`config.mk`:
```
export PLATFORM = ihp-sg13g2
export DESIGN_NAME = pipeline_stall_ctrl
export DESIGN_NICKNAME = d
export VERILOG_FILES = /design/src/rtl/pipeline_stall_ctrl_pkg.sv /design/src/rtl/pipeline_stall_ctrl_ex_hold_counter.sv /design/src/rtl/pipeline_stall_ctrl.sv
export SDC_FILE = /design/constraint.sdc
export NUM_CORES = 1
export LEC_CHECK = 0
export BUFFER_PORTS_ARGS = -buffer_cell sg13g2_buf_2
export CAP_MARGIN = 20
export CORE_MARGIN = 35
export CORE_UTILIZATION = 51
export DETAILED_ROUTE_END_ITERATION = 16
export PLACE_DENSITY_LB_ADDON = 0.08
export SLEW_MARGIN = 15
export SYNTH_ARGS = -nofsm -noshare
export SYNTH_HDL_FRONTEND = slang
export SYNTH_SLANG_ARGS = --single-unit
export TNS_END_PERCENT = 1
```
`constraint.sdc`:
```
create_clock -name clock -period 1.15 [get_ports clock]
set_input_delay 0.1725 -clock clock [delete_from_list [all_inputs] [get_ports clock]]
set_output_delay 0.1725 -clock clock [all_outputs]
set_load 0.05 [all_outputs]
```
`src/rtl/pipeline_stall_ctrl_pkg.sv`:
```
// Shared stall-bus encodings, FSM state codes and default sizes for the stall controller.
// Bus bit order: 0=pc, 1=if, 2=id, 3=ex, 4=mem, 5=wb.
package pipeline_stall_ctrl_pkg;

  localparam int DEF_STALL_WIDTH    = 6;
  localparam int DEF_HOLD_CNT_WIDTH = 6;
  localparam int DEF_WDOG_LIMIT     = 1024;

  localparam logic [DEF_STALL_WIDTH-1:0] STALL_NONE = 6'b000000;
  localparam logic [DEF_STALL_WIDTH-1:0] STALL_IF   = 6'b000011;
  localparam logic [DEF_STALL_WIDTH-1:0] STALL_ID   = 6'b000111;
  localparam logic [DEF_STALL_WIDTH-1:0] STALL_EX   = 6'b001111;
  localparam logic [DEF_STALL_WIDTH-1:0] STALL_MEM  = 6'b011111;

  typedef enum logic {
    ST_RUN   = 1'b0,
    ST_FLUSH = 1'b1
  } state_t;

  // Each request freezes its own stage and everything upstream; OR-ing lets the deepest stage win.
  function automatic logic [DEF_STALL_WIDTH-1:0] merge_stall(
    input logic if_req,
    input logic id_req,
    input logic ex_req,
    input logic mem_req
  );
    logic [DEF_STALL_WIDTH-1:0] m;
    m = STALL_NONE;
    if (if_req)  m = m | STALL_IF;
    if (id_req)  m = m | STALL_ID;
    if (ex_req)  m = m | STALL_EX;
    if (mem_req) m = m | STALL_MEM;
    return m;
  endfunction

endpackage

```
`src/rtl/pipeline_stall_ctrl_ex_hold_counter.sv`:
```
// Down-counter timing EX multi-cycle holds: loads on an accepted start, decrements while MEM
// is not stalling, and drives the EX stall request for the start cycle and while nonzero.
module pipeline_stall_ctrl_ex_hold_counter
  import pipeline_stall_ctrl_pkg::*;
#(
  parameter int HOLD_CNT_WIDTH = DEF_HOLD_CNT_WIDTH
) (
  input  logic                      clock,
  input  logic                      reset,
  input  logic                      clear,
  input  logic                      start,
  input  logic [HOLD_CNT_WIDTH-1:0] cycles,
  input  logic                      freeze,
  output logic                      busy,
  output logic                      ex_req
);

  logic [HOLD_CNT_WIDTH-1:0] cnt;
  logic                      load;

  // A start during an active hold or with zero cycles is dropped.
  assign load   = start && (cycles != '0) && (cnt == '0);
  assign busy   = (cnt != '0);
  assign ex_req = load || busy;

  always_ff @(posedge clock) begin
    if (reset || clear) begin
      cnt <= '0;
    end else if (load) begin
      cnt <= cycles;
    end else if (busy && !freeze) begin
      cnt <= cnt - 1'b1;
    end
  end

endmodule

```
`src/rtl/pipeline_stall_ctrl.sv`:
```
// Merges per-stage stall requests into the stall bus, sequences a one-cycle flush on exception,
// and runs a sticky watchdog on consecutive stalled cycles. stall/flush/new_pc are zero-latency.
module pipeline_stall_ctrl
  import pipeline_stall_ctrl_pkg::*;
#(
  parameter int STALL_WIDTH    = DEF_STALL_WIDTH,
  parameter int HOLD_CNT_WIDTH = DEF_HOLD_CNT_WIDTH,
  parameter int WDOG_LIMIT     = DEF_WDOG_LIMIT
) (
  input  logic                      clock,
  input  logic                      reset,
  input  logic                      if_stall_req,
  input  logic                      id_stall_req,
  input  logic                      mem_stall_req,
  input  logic                      ex_hold_start,
  input  logic [HOLD_CNT_WIDTH-1:0] ex_hold_cycles,
  input  logic                      flush_req,
  input  logic [31:0]               flush_target_pc,
  output logic [STALL_WIDTH-1:0]    stall,
  output logic                      flush,
  output logic [31:0]               new_pc,
  output logic                      ex_hold_busy,
  output logic                      wdog_timeout
);

  localparam int                WCNT_W   = $clog2(WDOG_LIMIT);
  localparam logic [WCNT_W-1:0] WCNT_MAX = WCNT_W'(WDOG_LIMIT - 1);

  state_t            state;
  logic              run;
  logic              flush_now;
  logic              pass_reqs;
  logic              mem_active;
  logic              ex_req;
  logic              stalling;
  logic [31:0]       new_pc_q;
  logic [WCNT_W-1:0] wcnt;

  assign run        = (state == ST_RUN);
  assign flush_now  = run && flush_req;
  // The FLUSH cycle passes no stalls so the handler fetch can proceed.
  assign pass_reqs  = run && !flush_req;
  assign mem_active = pass_reqs && mem_stall_req;

  pipeline_stall_ctrl_ex_hold_counter #(
    .HOLD_CNT_WIDTH(HOLD_CNT_WIDTH)
  ) u_ex_hold (
    .clock  (clock),
    .reset  (reset),
    .clear  (flush_now),
    .start  (run && ex_hold_start),
    .cycles (ex_hold_cycles),
    .freeze (mem_active),
    .busy   (ex_hold_busy),
    .ex_req (ex_req)
  );

  always_comb begin
    stall = '0;
    if (pass_reqs) begin
      stall = STALL_WIDTH'(merge_stall(if_stall_req, id_stall_req, ex_req, mem_stall_req));
    end
  end

  assign stalling = (stall != '0);
  assign flush    = flush_now;
  assign new_pc   = flush_now ? flush_target_pc : new_pc_q;

  always_ff @(posedge clock) begin
    if (reset) begin
      state    <= ST_RUN;
      new_pc_q <= '0;
    end else begin
      case (state)
        ST_RUN: begin
          if (flush_req) begin
            state    <= ST_FLUSH;
            new_pc_q <= flush_target_pc;
          end
        end
        default: state <= ST_RUN;
      endcase
    end
  end

  // wcnt equals the number of preceding consecutive stalled cycles, saturating at LIMIT-1.
  always_ff @(posedge clock) begin
    if (reset) begin
      wcnt         <= '0;
      wdog_timeout <= 1'b0;
    end else begin
      if (flush_now || !stalling) begin
        wcnt <= '0;
      end else if (wcnt < WCNT_MAX) begin
        wcnt <= wcnt + 1'b1;
      end
      if (stalling && (wcnt >= WCNT_MAX)) begin
        wdog_timeout <= 1'b1;
      end
    end
  end

endmodule

```
=== Word-level counts from Yosys, hierarchy flattened ===
Index checks and enable logic that the tools add are counted.

* Register bits: 50
* Bits in latches: 0
* Memory bits (writable): 0
* Memory bits (read-only): 0
* Bits of input ports: 45
* Output and inout port bits: 41
* Word-level logic and storage cells: 41
* Memories kept: 0

* Add/sub/neg operators: 2
* Multiply operators: 0
* Divide/modulo/power cells: 0
* Magnitude comparators: 2
* Equality and inequality tests: 0
* Shift-type cells: 0
* Mux-type cells: 9
* Bitwise operators: 1
* Reductions and logical operators: 22

{| class="wikitable"
|+ Operator list
! cell !! number
|-
| $mux 32 || 1
|-
| $mux 6 || 3
|-
| $reduce_bool 6->1 || 3
|-
| $add 10x1->10 const B || 1
|-
| $ge 10x10->1 const B || 1
|-
| $lt 10x10->1 const B || 1
|-
| $logic_and 1x1->1 || 8
|-
| $logic_not 6->1 || 1
|-
| $sub 6x1->6 const B || 1
|-
| $mux 5 || 1
|-
| $mux 4 || 1
|-
| $reduce_or 2->1 || 2
|-
| $logic_not 1->1 || 3
|-
| $logic_or 1x1->1 || 3
|-
| $mux 3 || 1
|-
| $mux 2 || 1
|-
| $reduce_and 2->1 || 1
|-
| $reduce_bool 2->1 || 1
|-
| $mux 1 || 1
|-
| $not 1->1 || 1
|}

=== Longest topological paths before layout ===
Gate-level depths: netlist of run 1.

* Word-level depth: 12
* Depth in mapped cells: 6
* Gate-level depth less buffers: 5

=== By module ===
Synthesis of run 1 repeated with hierarchy kept, for this count alone.

* Cell total of the unflattened synthesis: 225
* Area, all modules: 4336.4 µm²

{| class="wikitable"
|+ By module, submodules not included
! module !! instances !! cells each !! area an instance (µm²) !! sequential area each (µm²)
|-
| pipeline_stall_ctrl || 1 || 179 || 3648.8 || 2155.5
|-
| pipeline_stall_ctrl_ex_hold_counter || 1 || 46 || 687.7 || 293.9
|}

=== Worst setup path before layout of run 1 ===
Ideal clock, no wire load.

* Kind: register -> output
* Start: reg u_ex_hold.cnt[0]
* End: out stall[1]
* Data arrival time: 1.155 ns
* Data required time: 0.978 ns
* Slack: -0.178 ns
* Stages on the path, launching flop included: 5
* Path buffers: 1
* Path through: dfrbpq_1 -> or4_1 -> nor4_1 -> a21oi_1 -> buf_1

* Word-level cells in the longest chain between the ends: 6
* Elaborated cells between the ends (all ways): 7
* Those cells by class: mux (3); reduce/logical (4)

{| class="wikitable"
|+ RTL lines
! item !! RTL line !! RTL
|-
| start, declared || pipeline_stall_ctrl_ex_hold_counter.sv:18 || <nowiki>logic [HOLD_CNT_WIDTH-1:0] cnt;</nowiki>
|-
| start signal, assigned || pipeline_stall_ctrl_ex_hold_counter.sv:30 || <nowiki>cnt <= cycles;</nowiki>
|-
| start signal, assigned || pipeline_stall_ctrl_ex_hold_counter.sv:32 || <nowiki>cnt <= cnt - 1'b1;</nowiki>
|-
| $logic_not 6->1 || pipeline_stall_ctrl_ex_hold_counter.sv:22 || <nowiki>assign load = start && (cycles != '0) && (cnt == '0);</nowiki>
|-
| $logic_and 1x1->1 || pipeline_stall_ctrl_ex_hold_counter.sv:22 ||
|-
| $logic_or 1x1->1 (*) || pipeline_stall_ctrl_ex_hold_counter.sv:24 || <nowiki>assign ex_req = load || busy;</nowiki>
|-
| $mux 4 (*) || pipeline_stall_ctrl_pkg.sv:31 || <nowiki>if (ex_req) m = m | STALL_EX;</nowiki>
|-
| $mux 5 (*) || pipeline_stall_ctrl_pkg.sv:32 || <nowiki>if (mem_req) m = m | STALL_MEM;</nowiki>
|-
| $mux 6 (*) || pipeline_stall_ctrl.sv:60 || <nowiki>if (pass_reqs) begin</nowiki>
|-
| end, declared || pipeline_stall_ctrl.sv:19 || <nowiki>output logic [STALL_WIDTH-1:0] stall,</nowiki>
|}

Every way passes the cells marked *; elsewhere a longest branch is shown, timed or not.

=== Worst setup path in the final report of run 1 ===
* Start: reg u_ex_hold.cnt[3]
* End: out stall[2]

Same word-level chain as after synthesis.

==> results.ini, run 1 <==
[sta]
timing.final.crit_share_pct = 111
relSlewSlack_pct = 89.2
finalSetupViolations = 10
rsz0062_at_grt = true
finalMaxSlewViolations = 0
max_freq_ghz = 0.786
setup_ws_ns = -0.123
finalClockSkew_ns = 0.00769
tns_ns = -0.704
tightest_slew_ns = 0.270
drv_fanout = 0
final-hold-violation-count = 0
period_needed_ns = 1.27

[power_and_ir_drop]
leakage_nw = 158
finalPower_mw = 4.56
p_per_area_mw_per_mm2 = 745
ir_drop_mv = 4.70

[setup_path]
reg2reg_to = u_ex_hold.cnt[2]$_SDFFE_PP0P_
cp-end-kind = primary output
r2r_cells = 6
required_ns = 0.98
worstPathArrival_ns = 1.10
critPathLaunch = u_ex_hold.cnt[3]$_SDFFE_PP0P_
reg2reg_slack_ns = -0.09
cp_max_fo = 4
r2r-start = u_ex_hold.cnt[3]$_SDFFE_PP0P_
critPathLaunchType = flip-flop
crit_type = flip-flop to primary output

[die]
boundaryPins = 86
initial_utilization_pct = 54.0
fp.dieW_um = 162
core_mm2 = 0.00793
die_h_um = 162
fp-row-count = 23
taps = 0
die_area_mm2 = 0.0261

[status]
status = finished, violations left
violations = negative setup slack

[clock_network]
cts_buffer_depth = 2
cts_tree = built
cts.sinks = 50
clk_pin_slew_ns = 0.05
htree_levels = 3
cts-root-buf = buf_4
numCtsBuffers = 9
insertion_delay_ns = 0.23
cts_hold_buf = 0

[route]
initialDrtViolationCount = 96
drc = 0
wirelength_mm = 9.96
vias = 1905
drt-wirelength-per-cell_um = 25.9
drtPass1Iterations = 4
ant_nets = 0
vias_per_cell = 4.96

[run]
maxCapViolations = 0

[finish]
stdcell_area_mm2 = 0.00612
final_common_cell = buf_2
utilization_pct = 77.2
area_growth_pct = 42.9
diodes = 0
drive_gt1_share_pct = 31.8
fin_cells = 384
final_cell_mix = 51 x buf_2, 50 x tiehi, 49 x dfrbpq_1, 36 x buf_4, 35 x nor2b_1
nets = 425

[grt]
grt_pass1_vias = 2022
grt_pass1_wl_mm = 14.3
antenna_found_initial = 0
grt_overflow = 0
grt_max_degree = 9
grtUsageTotal_pct = 5.09

[placement]
io_buffers = 84
dp_cells = 365
placed_area_mm2 = 0.00557
gp_congestion = 0.542
dp_hpwl_mm = 8.22

[hold_path]
holdPathStages = 2
hp-start = reset
hold_path.class = input port to flip-flop
hold_end = new_pc_q[31]$_SDFFE_PP0P_

[synth]
synth_seq_area_share_pct = 57.2
syn_avg_cell_area_um2 = 19.4
ys_ff_latch = 50
syn_inst = 221
synth_area_mm2 = 0.00428
synth_cell_types = 28
synth_warnings = 1

[synth_stat cells]
cell type | count | area [um^2]
a21o_1 | 1 | 12.7
a21oi_1 | 13 | 118
a221oi_1 | 1 | 14.5
a22oi_1 | 3 | 32.5
and2_1 | 2 | 18.1
and3_1 | 2 | 25.4
buf_1 | 7 | 50.8
buf_2 | 3 | 27.2
buf_4 | 2 | 29.0
dfrbpq_1 | 50 | 2450
inv_1 | 4 | 21.8
mux2_1 | 32 | 581
nand2_1 | 6 | 43.5
nand2b_1 | 6 | 54.4
nand3_1 | 4 | 36.3
nand4_1 | 1 | 10.9
nor2_1 | 18 | 131
nor2b_1 | 36 | 327
nor3_1 | 7 | 63.5
nor3_2 | 1 | 16.3
nor4_1 | 2 | 21.8
o21ai_1 | 9 | 81.6
or2_1 | 5 | 45.4
or4_1 | 1 | 14.5
tiehi | 1 | 7.26
tielo | 1 | 7.26
xnor2_1 | 1 | 14.5
xor2_1 | 2 | 29.0
[layout make-up]
type | count | area, um^2
Sequential cell | 50 | 2450
Fill cell | 352 | 1810
Multi-Input combinational cell | 153 | 1760
Timing Repair Buffer | 111 | 1360
Tie cell | 51 | 370
Clock buffer | 9 | 131
Clock inverter | 6 | 32.7
Inverter | 4 | 21.8
[through the flow]
stage / setup WS (ns) / hold WS (ns)
3_5_place_dp: -0.00648 / 0.279
2_1_floorplan: -0.00736 / 0.265
5_1_grt: -0.203 / 0.0680
3_3_place_gp: 0.0537 / 0.273
6_report: -0.123 / 0.0910
4_1_cts: -0.123 / 0.0850
[metal layers]
metal / global-route usage (%) / routed length, um
Metal5: 0 / 0
Metal4: 0 / 144
Metal3: 8.16 / 4340
Metal2: 12.7 / 5480
[how the worst max path moves through the flow]
stage / to / slack [ns] / cells after the start
floorplan: wcnt[3]$_SDFFE_PP0N_ / -0.007 / 6
global placement: new_pc[5] / 0.05 / 6
detailed placement: u_ex_hold.cnt[2]$_SDFFE_PP0P_ / -0.006 / 5
CTS: stall[3] / -0.12 / 5
global route: stall[2] / -0.20 / 5
finish: stall[2] / -0.12 / 5
[cell families after synthesis]
group	count (synthesis)	synth area share [%]
multiplexers	32	13.6
AND/OR/NAND/NOR	91	18.8
buffers and inverters	16	3.01
flip-flops	50	57.2
XOR/XNOR	3	1.02
AO/OA/AOI/OAI	27	6.05
other	2	0.339
[registers in the layout, indices dropped and copies added (netlist names)]
name and cells:
new_pc_q 32, u_ex_hold.cnt 6, wdog_timeout 1, wcnt 10, state 1
[what timing repair did]
action	CTS	global route
hold endpoints to repair	0	0
setup buffers	4	0
setup endpoints to repair	40	55
pin swaps	5	3
resized for setup	43	17
[worst max-delay path, stage by stage (launching register included)]
cell	delay [ns]
dfrbpq_1	0.19
or4_1	0.25
or2_1	0.17
nor3_2	0.11
nor2_2	0.06
buf_8	0.09
[report_power, final]
group	switching [mW]	internal, mW	total [mW]
Sequential	0.0412	2.52	2.56
Combinational	0.711	0.609	1.32
Clock	0.379	0.304	0.683
Power figures use the tool's default switching activity.
==> run 2: changes to the inputs <==
CORE_MARGIN = 24   (was 35)
CTS_CLUSTER_SIZE = 6   (was default)
==> run 2 against run 1 <==
Via count down 1.4%; the flow still finishes with violations (negative setup slack); clock power is essentially flat; hold slack gained 0.0024 ns.
==> results.ini, run 2 (synthesis gave the netlist of run 1 again) <==
[sta]
timing.final.crit_share_pct = 111  ; +0.73 points
tightest_slew_ns = 0.265  ; -0.00505 ns
period_needed_ns = 1.28  ; +0.00839 ns
tns_ns = -1.53  ; -0.825 ns
rsz0062_at_grt = true
finalSetupViolations = 31  ; +21
final-hold-violation-count = 0  ; unchanged
relSlewSlack_pct = 89.4  ; +0.20 points
setup_ws_ns = -0.131  ; -0.00839 ns
finalClockSkew_ns = 0.00458  ; -0.00311 ns
finalMaxSlewViolations = 0  ; unchanged
max_freq_ghz = 0.781  ; -0.66%
hold_ws_ns = 0.0934  ; +0.00242 ns
drv_fanout = 0  ; unchanged

[status]
violations = negative setup slack
status = finished, violations left

[route]
drtPass1Iterations = 4  ; unchanged
ant_nets = 0  ; unchanged
drt-wirelength-per-cell_um = 23.3  ; -10%
vias_per_cell = 4.74  ; -4.4%
route.metal4.wl_um = 97  ; -33%
drc = 0  ; unchanged
wirelength_mm = 9.24  ; -7.2%
vias = 1878  ; -1.4%
wl_metal2_mm = 5.38  ; -1.8%
wl_metal3_mm = 3.76  ; -13%
initialDrtViolationCount = 99  ; +3.1%

[placement]
io_buffers = 84  ; unchanged
pre_cts_ws_ns = -0.0659  ; -0.0595 ns
gp_congestion = 0.542  ; about the same
dp_hpwl_mm = 7.56  ; -8.1%

[grt]
grt_pass1_wl_mm = 13.8  ; -3.6%
grt_pass1_vias = 2045  ; +1.1%
grtUsageTotal_pct = 6.57  ; +1.5 points
antenna_found_initial = 0  ; unchanged
grt_max_degree = 9  ; unchanged
grt_overflow = 0  ; unchanged

[finish]
diodes = 0  ; unchanged
final_cell_mix = 54 x buf_2, 50 x tiehi, 48 x dfrbpq_1, 36 x buf_4, 35 x nor2b_1
area_growth_pct = 45.2
fillers = 359  ; +2.0%
largest_reg_flops = 32  ; unchanged
drive_gt1_share_pct = 31.6  ; -0.21 points
largestRegisters = new_pc_q x32, wcnt x10, u_ex_hold.cnt x6
top_register = new_pc_q
final_common_cell = buf_2
seqCellArea_mm2 = 0.00245  ; about the same
nets = 437  ; +2.8%
multi_input_area_mm2 = 0.00176  ; -0.10%

[die]
boundaryPins = 86  ; unchanged
initial_utilization_pct = 54.0  ; unchanged
fp.dieW_um = 140  ; -14%
die_h_um = 140  ; -14%
taps = 0  ; unchanged
fp-row-count = 23  ; unchanged
core_mm2 = 0.00793  ; unchanged
die_area_mm2 = 0.0195  ; -25%

[clock_network]
clk_pin_slew_ns = 0.05  ; about the same
insertion_delay_ns = 0.22  ; about the same
cts_buffer_depth = 2  ; unchanged
numCtsBuffers = 9  ; unchanged
htree_levels = 3  ; unchanged
cts_tree = built
cts-root-buf = buf_4
cts.sinks = 50  ; unchanged

[hold_path]
hold_path.class = input port to flip-flop
hp-start = reset

[setup_path]
worstPathArrival_ns = 1.11  ; about the same
crit_type = flip-flop to primary output
critPathLaunchType = flip-flop
critPathLaunch = u_ex_hold.cnt[1]$_SDFFE_PP0P_
r2r-start = u_ex_hold.cnt[1]$_SDFFE_PP0P_
required_ns = 0.98  ; about the same
cp-end-kind = primary output
cp_max_fo = 4  ; unchanged

[power_and_ir_drop]
switchingPower_mw = 1.13  ; +0.14%
p_seq_share_pct = 56.0  ; about the same
p_clk_share_pct = 14.9  ; about the same
combPwrFrac_pct = 29.1  ; about the same
p_sw_share_pct = 24.8  ; +0.029 points
p_per_area_mw_per_mm2 = 733  ; -1.6%
leakage_nw = 147  ; -6.6%
ir_drop_mv = 7.79  ; +66%
finalPower_mw = 4.56  ; about the same
p_int_mw = 3.43  ; about the same

[run]
maxCapViolations = 0  ; unchanged

run 2: cell count changes in the layout (fill, tap and decap cells not counted), moves of 2 or more:
cell,delta
buf_1,+10
buf_2,+3
buf_8,-2
nand2b_1,+2
nand2b_2,-2
run 2: final timing paths:
| kind | end | slack, ns | cells after the start |
|---|---|---|---|
| worst min register to register | wdog_timeout$_SDFFE_PP0P_ | 0.29 | 2 |
| worst min-delay path | wdog_timeout$_SDFFE_PP0P_ | 0.09 | 2 |
| worst max-delay path | stall[3] | -0.13 | 5 |
| worst max register to register | u_ex_hold.cnt[1]$_SDFFE_PP0P_ | -0.12 | 6 |
run 2: metrics by stage:
stage | instance area (um^2) | utilization, % | instances
final | 6220 | 78.4 | 396
after detailed placement | 5620 | 70.8 | 374
after CTS | 6160 | 77.7 | 395
after global routing | 6220 | 78.4 | 396
after global placement | 5620 | 70.8 | 374
after floorplan | 4680 | - | 270
run 2: routing by layer:
layer / vias to the layer above / share of wire (%) / track usage (%)
Metal1: 1082 / - / -
Metal2: 782 / 58 / 17.4
Metal3: 14 / 41 / 9.78
Metal4: 0 / 1.0 / 0
Metal5: - / 0 / 0
run 2: what timing repair did:
item                       in CTS  in global routing
setup endpoints to repair      41                 48
pin swaps                       4                  3
setup buffers                   6                  1
hold buffers                    0                  0
resized for setup              54                 11
run 2: power by group through the flow:
stage	Clock, mW	Combinational, mW	Sequential [mW]
3_3_place_gp	0	1.06	2.58
3_5_place_dp	0	1.09	2.59
4_1_cts	0.708	1.28	2.55
6_report	0.681	1.33	2.55
5_1_grt	0.772	1.42	2.56
2_1_floorplan	0	0.824	2.58
run 2: area by class of cell:
type	count	area share (%)
Clock buffer	9	2.10
Clock inverter	6	0.525
Inverter	4	0.350
Multi-Input combinational cell	153	28.3
Sequential cell	50	39.4
Tie cell	51	5.95
Timing Repair Buffer	123	23.4
run 2: critical path, cell delays in order, from the launching register on:
cell and delay (ns):
dfrbpq_2 0.19, or4_1 0.25, or2_1 0.18, nor3_2 0.12, nor2_2 0.06, buf_8 0.09
==> run 3: changes to the inputs <==
CORE_UTILIZATION = 52   (was 51)
CTS_BUF_LIST = sg13g2_buf_8   (was default)
==> run 3 against run 2 <==
Clock skew fell by 0.0023 ns; via count fell by 3.5%; highest routed layer unchanged; the flow still finishes with violations (negative setup slack); clock power rose by 47%; setup slack improved by 0.064 ns; sequential share of layout area rose by 1.2 points; non-clock buffer count fell by 19; critical path depth did not move; wire length fell by 6.0%.
==> results.ini, run 3 (synthesis gave the netlist of run 1 again) <==
[power_and_ir_drop]
combPwrFrac_pct = 25.5  ; -3.6 points
p_clk_share_pct = 20.9  ; +6.0 points
p_sw_share_pct = 23.7  ; -1.2 points
finalPower_mw = 4.79  ; +5.1%
leakage_nw = 158  ; +7.6%
ir_drop_mv = 13.0  ; +66%
p_per_area_mw_per_mm2 = 793  ; +8.1%
p_seq_share_pct = 53.6  ; -2.4 points
switchingPower_mw = 1.14  ; +0.22%
p_int_mw = 3.66  ; +6.7%

[finish]
area_growth_pct = 41.2
final_cell_mix = 52 x buf_2, 50 x tiehi, 47 x dfrbpq_1, 35 x nor2b_1, 32 x buf_4
multi_input_area_mm2 = 0.00174  ; -0.83%
fin_cells = 377  ; -4.8%
diodes = 0  ; unchanged
largest_reg_flops = 32  ; unchanged
seqCellArea_mm2 = 0.00245  ; about the same
largestRegisters = new_pc_q x32, wcnt x10, u_ex_hold.cnt x6
utilization_pct = 76.7  ; -1.8 points
drive_gt1_share_pct = 31.6  ; about the same
fillers = 340  ; -5.3%
final_common_cell = buf_2
top_register = new_pc_q
nets = 418  ; -4.3%

[grt]
antenna_found_initial = 0  ; unchanged
grtUsageTotal_pct = 6.20  ; -0.36 points
grt_overflow = 0  ; unchanged
grt_pass1_wl_mm = 13.0  ; -5.8%
grt_max_degree = 9  ; unchanged
grt_pass1_vias = 1991  ; -2.6%

[sta]
finalClockSkew_ns = 0.00231  ; -0.00226 ns
tns_ns = -0.299  ; +1.23 ns
finalSetupViolations = 8  ; -74%
max_freq_ghz = 0.822  ; +5.2%
finalMaxSlewViolations = 0  ; unchanged
final-hold-violation-count = 0  ; unchanged
setup_ws_ns = -0.0672  ; +0.0638 ns
tightest_slew_ns = 0.252  ; -0.0128 ns
rsz0062_at_grt = true
drv_fanout = 0  ; unchanged
period_needed_ns = 1.22  ; -0.0638 ns
relSlewSlack_pct = 89.9  ; +0.51 points
timing.final.crit_share_pct = 106  ; -5.6 points

[placement]
gp_congestion = 0.546  ; +0.76%
dp_cells = 359  ; -4.0%
dp_hpwl_mm = 7.13  ; -5.7%
io_buffers = 84  ; unchanged

[clock_network]
cts.sinks = 50  ; unchanged
clk_pin_slew_ns = 0.03  ; -0.02 ns
htree_levels = 3  ; unchanged
cts_hold_buf = 0  ; unchanged
cts_tree = built
insertion_delay_ns = 0.17  ; -0.05 ns
cts-root-buf = buf_8
numCtsBuffers = 9  ; unchanged
cts_buffer_depth = 2  ; unchanged

[setup_path]
crit_slowest_cell = or4_1
cp-end-kind = primary output
critPathLaunchType = flip-flop
required_ns = 0.98  ; about the same
crit_type = flip-flop to primary output
cp_max_fo = 4  ; unchanged
path_cells = or4_1 > or2_1 > nor3_2 > nor2_2 > buf_8
worstPathArrival_ns = 1.04  ; -0.07 ns
r2r-start = u_ex_hold.cnt[3]$_SDFFE_PP0P_
critPathLaunch = u_ex_hold.cnt[3]$_SDFFE_PP0P_
critPathMaxStageDelay_ns = 0.25  ; about the same

[die]
initial_utilization_pct = 54.3  ; +0.29 points
fp-row-count = 23  ; unchanged
boundaryPins = 86  ; unchanged
core_mm2 = 0.00789  ; -0.53%
die_area_mm2 = 0.0193  ; -1.3%
taps = 0  ; unchanged
die_h_um = 139  ; -0.63%
fp.dieW_um = 139  ; -0.63%

[status]
violations = negative setup slack
status = finished, violations left

[route]
vias_per_cell = 4.81  ; +1.4%
ant_nets = 0  ; unchanged
drtPass1Iterations = 4  ; unchanged
wirelength_mm = 8.68  ; -6.0%
vias = 1813  ; -3.5%
wl_metal2_mm = 4.91  ; -8.8%
drt-wirelength-per-cell_um = 23.0  ; -1.3%
wl_metal3_mm = 3.67  ; -2.6%
initialDrtViolationCount = 76  ; -23%
drc = 0  ; unchanged
top_layer = Metal4
route.metal4.wl_um = 111  ; +14%

[hold_path]
hp-start = reset
hold_path.class = input port to flip-flop

[run]
maxCapViolations = 0  ; unchanged

==> run 3: cell types whose count changed in the layout (fill, tap and decap cells not counted), moves of 2 or more <==
cell	previous run	this run
buf_4	36	32
buf_8	14	17
buf_2	54	52
buf_1	27	12
==> run 3: path summary, 6_finish.rpt <==
| path | cells past startpoint | slack, ns | end |
|---|---|---|---|
| max | 5 | -0.07 | stall[3] |
| min | 2 | 0.14 | wdog_timeout$_SDFFE_PP0P_ |
| max reg2reg | 6 | -0.05 | u_ex_hold.cnt[3]$_SDFFE_PP0P_ |
| min reg2reg | 2 | 0.28 | wdog_timeout$_SDFFE_PP0P_ |
==> run 3: critical path, delay by kind of cell, from the launching register on <==
kind	cells	cell delay, ns
and+or+nand+nor	4	0.60
DFF	1	0.18
buffers and inverters	1	0.09
==> run 3: power by group through the flow <==
stage          Clock, mW  Combinational [mW]  Sequential [mW]
6_report            1.00                1.22             2.57
5_1_grt             1.10                1.32             2.58
4_1_cts             1.04                1.18             2.57
3_5_place_dp           0                1.07             2.59
3_3_place_gp           0                1.07             2.58
2_1_floorplan          0               0.824             2.58
==> run 3: layout make-up <==
class	instances	area share, %
Clock buffer	9	3.51
Clock inverter	6	0.540
Inverter	4	0.360
Multi-Input combinational cell	153	28.8
Sequential cell	50	40.6
Tie cell	51	6.12
Timing Repair Buffer	104	20.0
==> run 3: routing by layer <==
layer,global-route usage (%),vias up
Metal5,0,-
Metal1,-,1043
Metal4,0,0
Metal3,9.46,14
Metal2,16.1,756
==> run 3: metrics by stage <==
step / area [um^2] / setup WS, ns / hold slack [ns]
finish: 6050 / -0.0672 / 0.142
CTS: 5900 / -0.0671 / 0.141
floorplan: 4680 / -0.00736 / 0.265
global placement: 5540 / 0.0305 / 0.271
global route: 6050 / -0.144 / 0.146
detailed placement: 5540 / 0.00305 / 0.273
==> run 3: repair_timing <==
| item | CTS | global route |
|---|---|---|
| setup buffers | 3 | 0 |
| endpoints found under the setup margin | 35 | 42 |
| gates resized for setup | 17 | 29 |
| pin swaps | 4 | 4 |
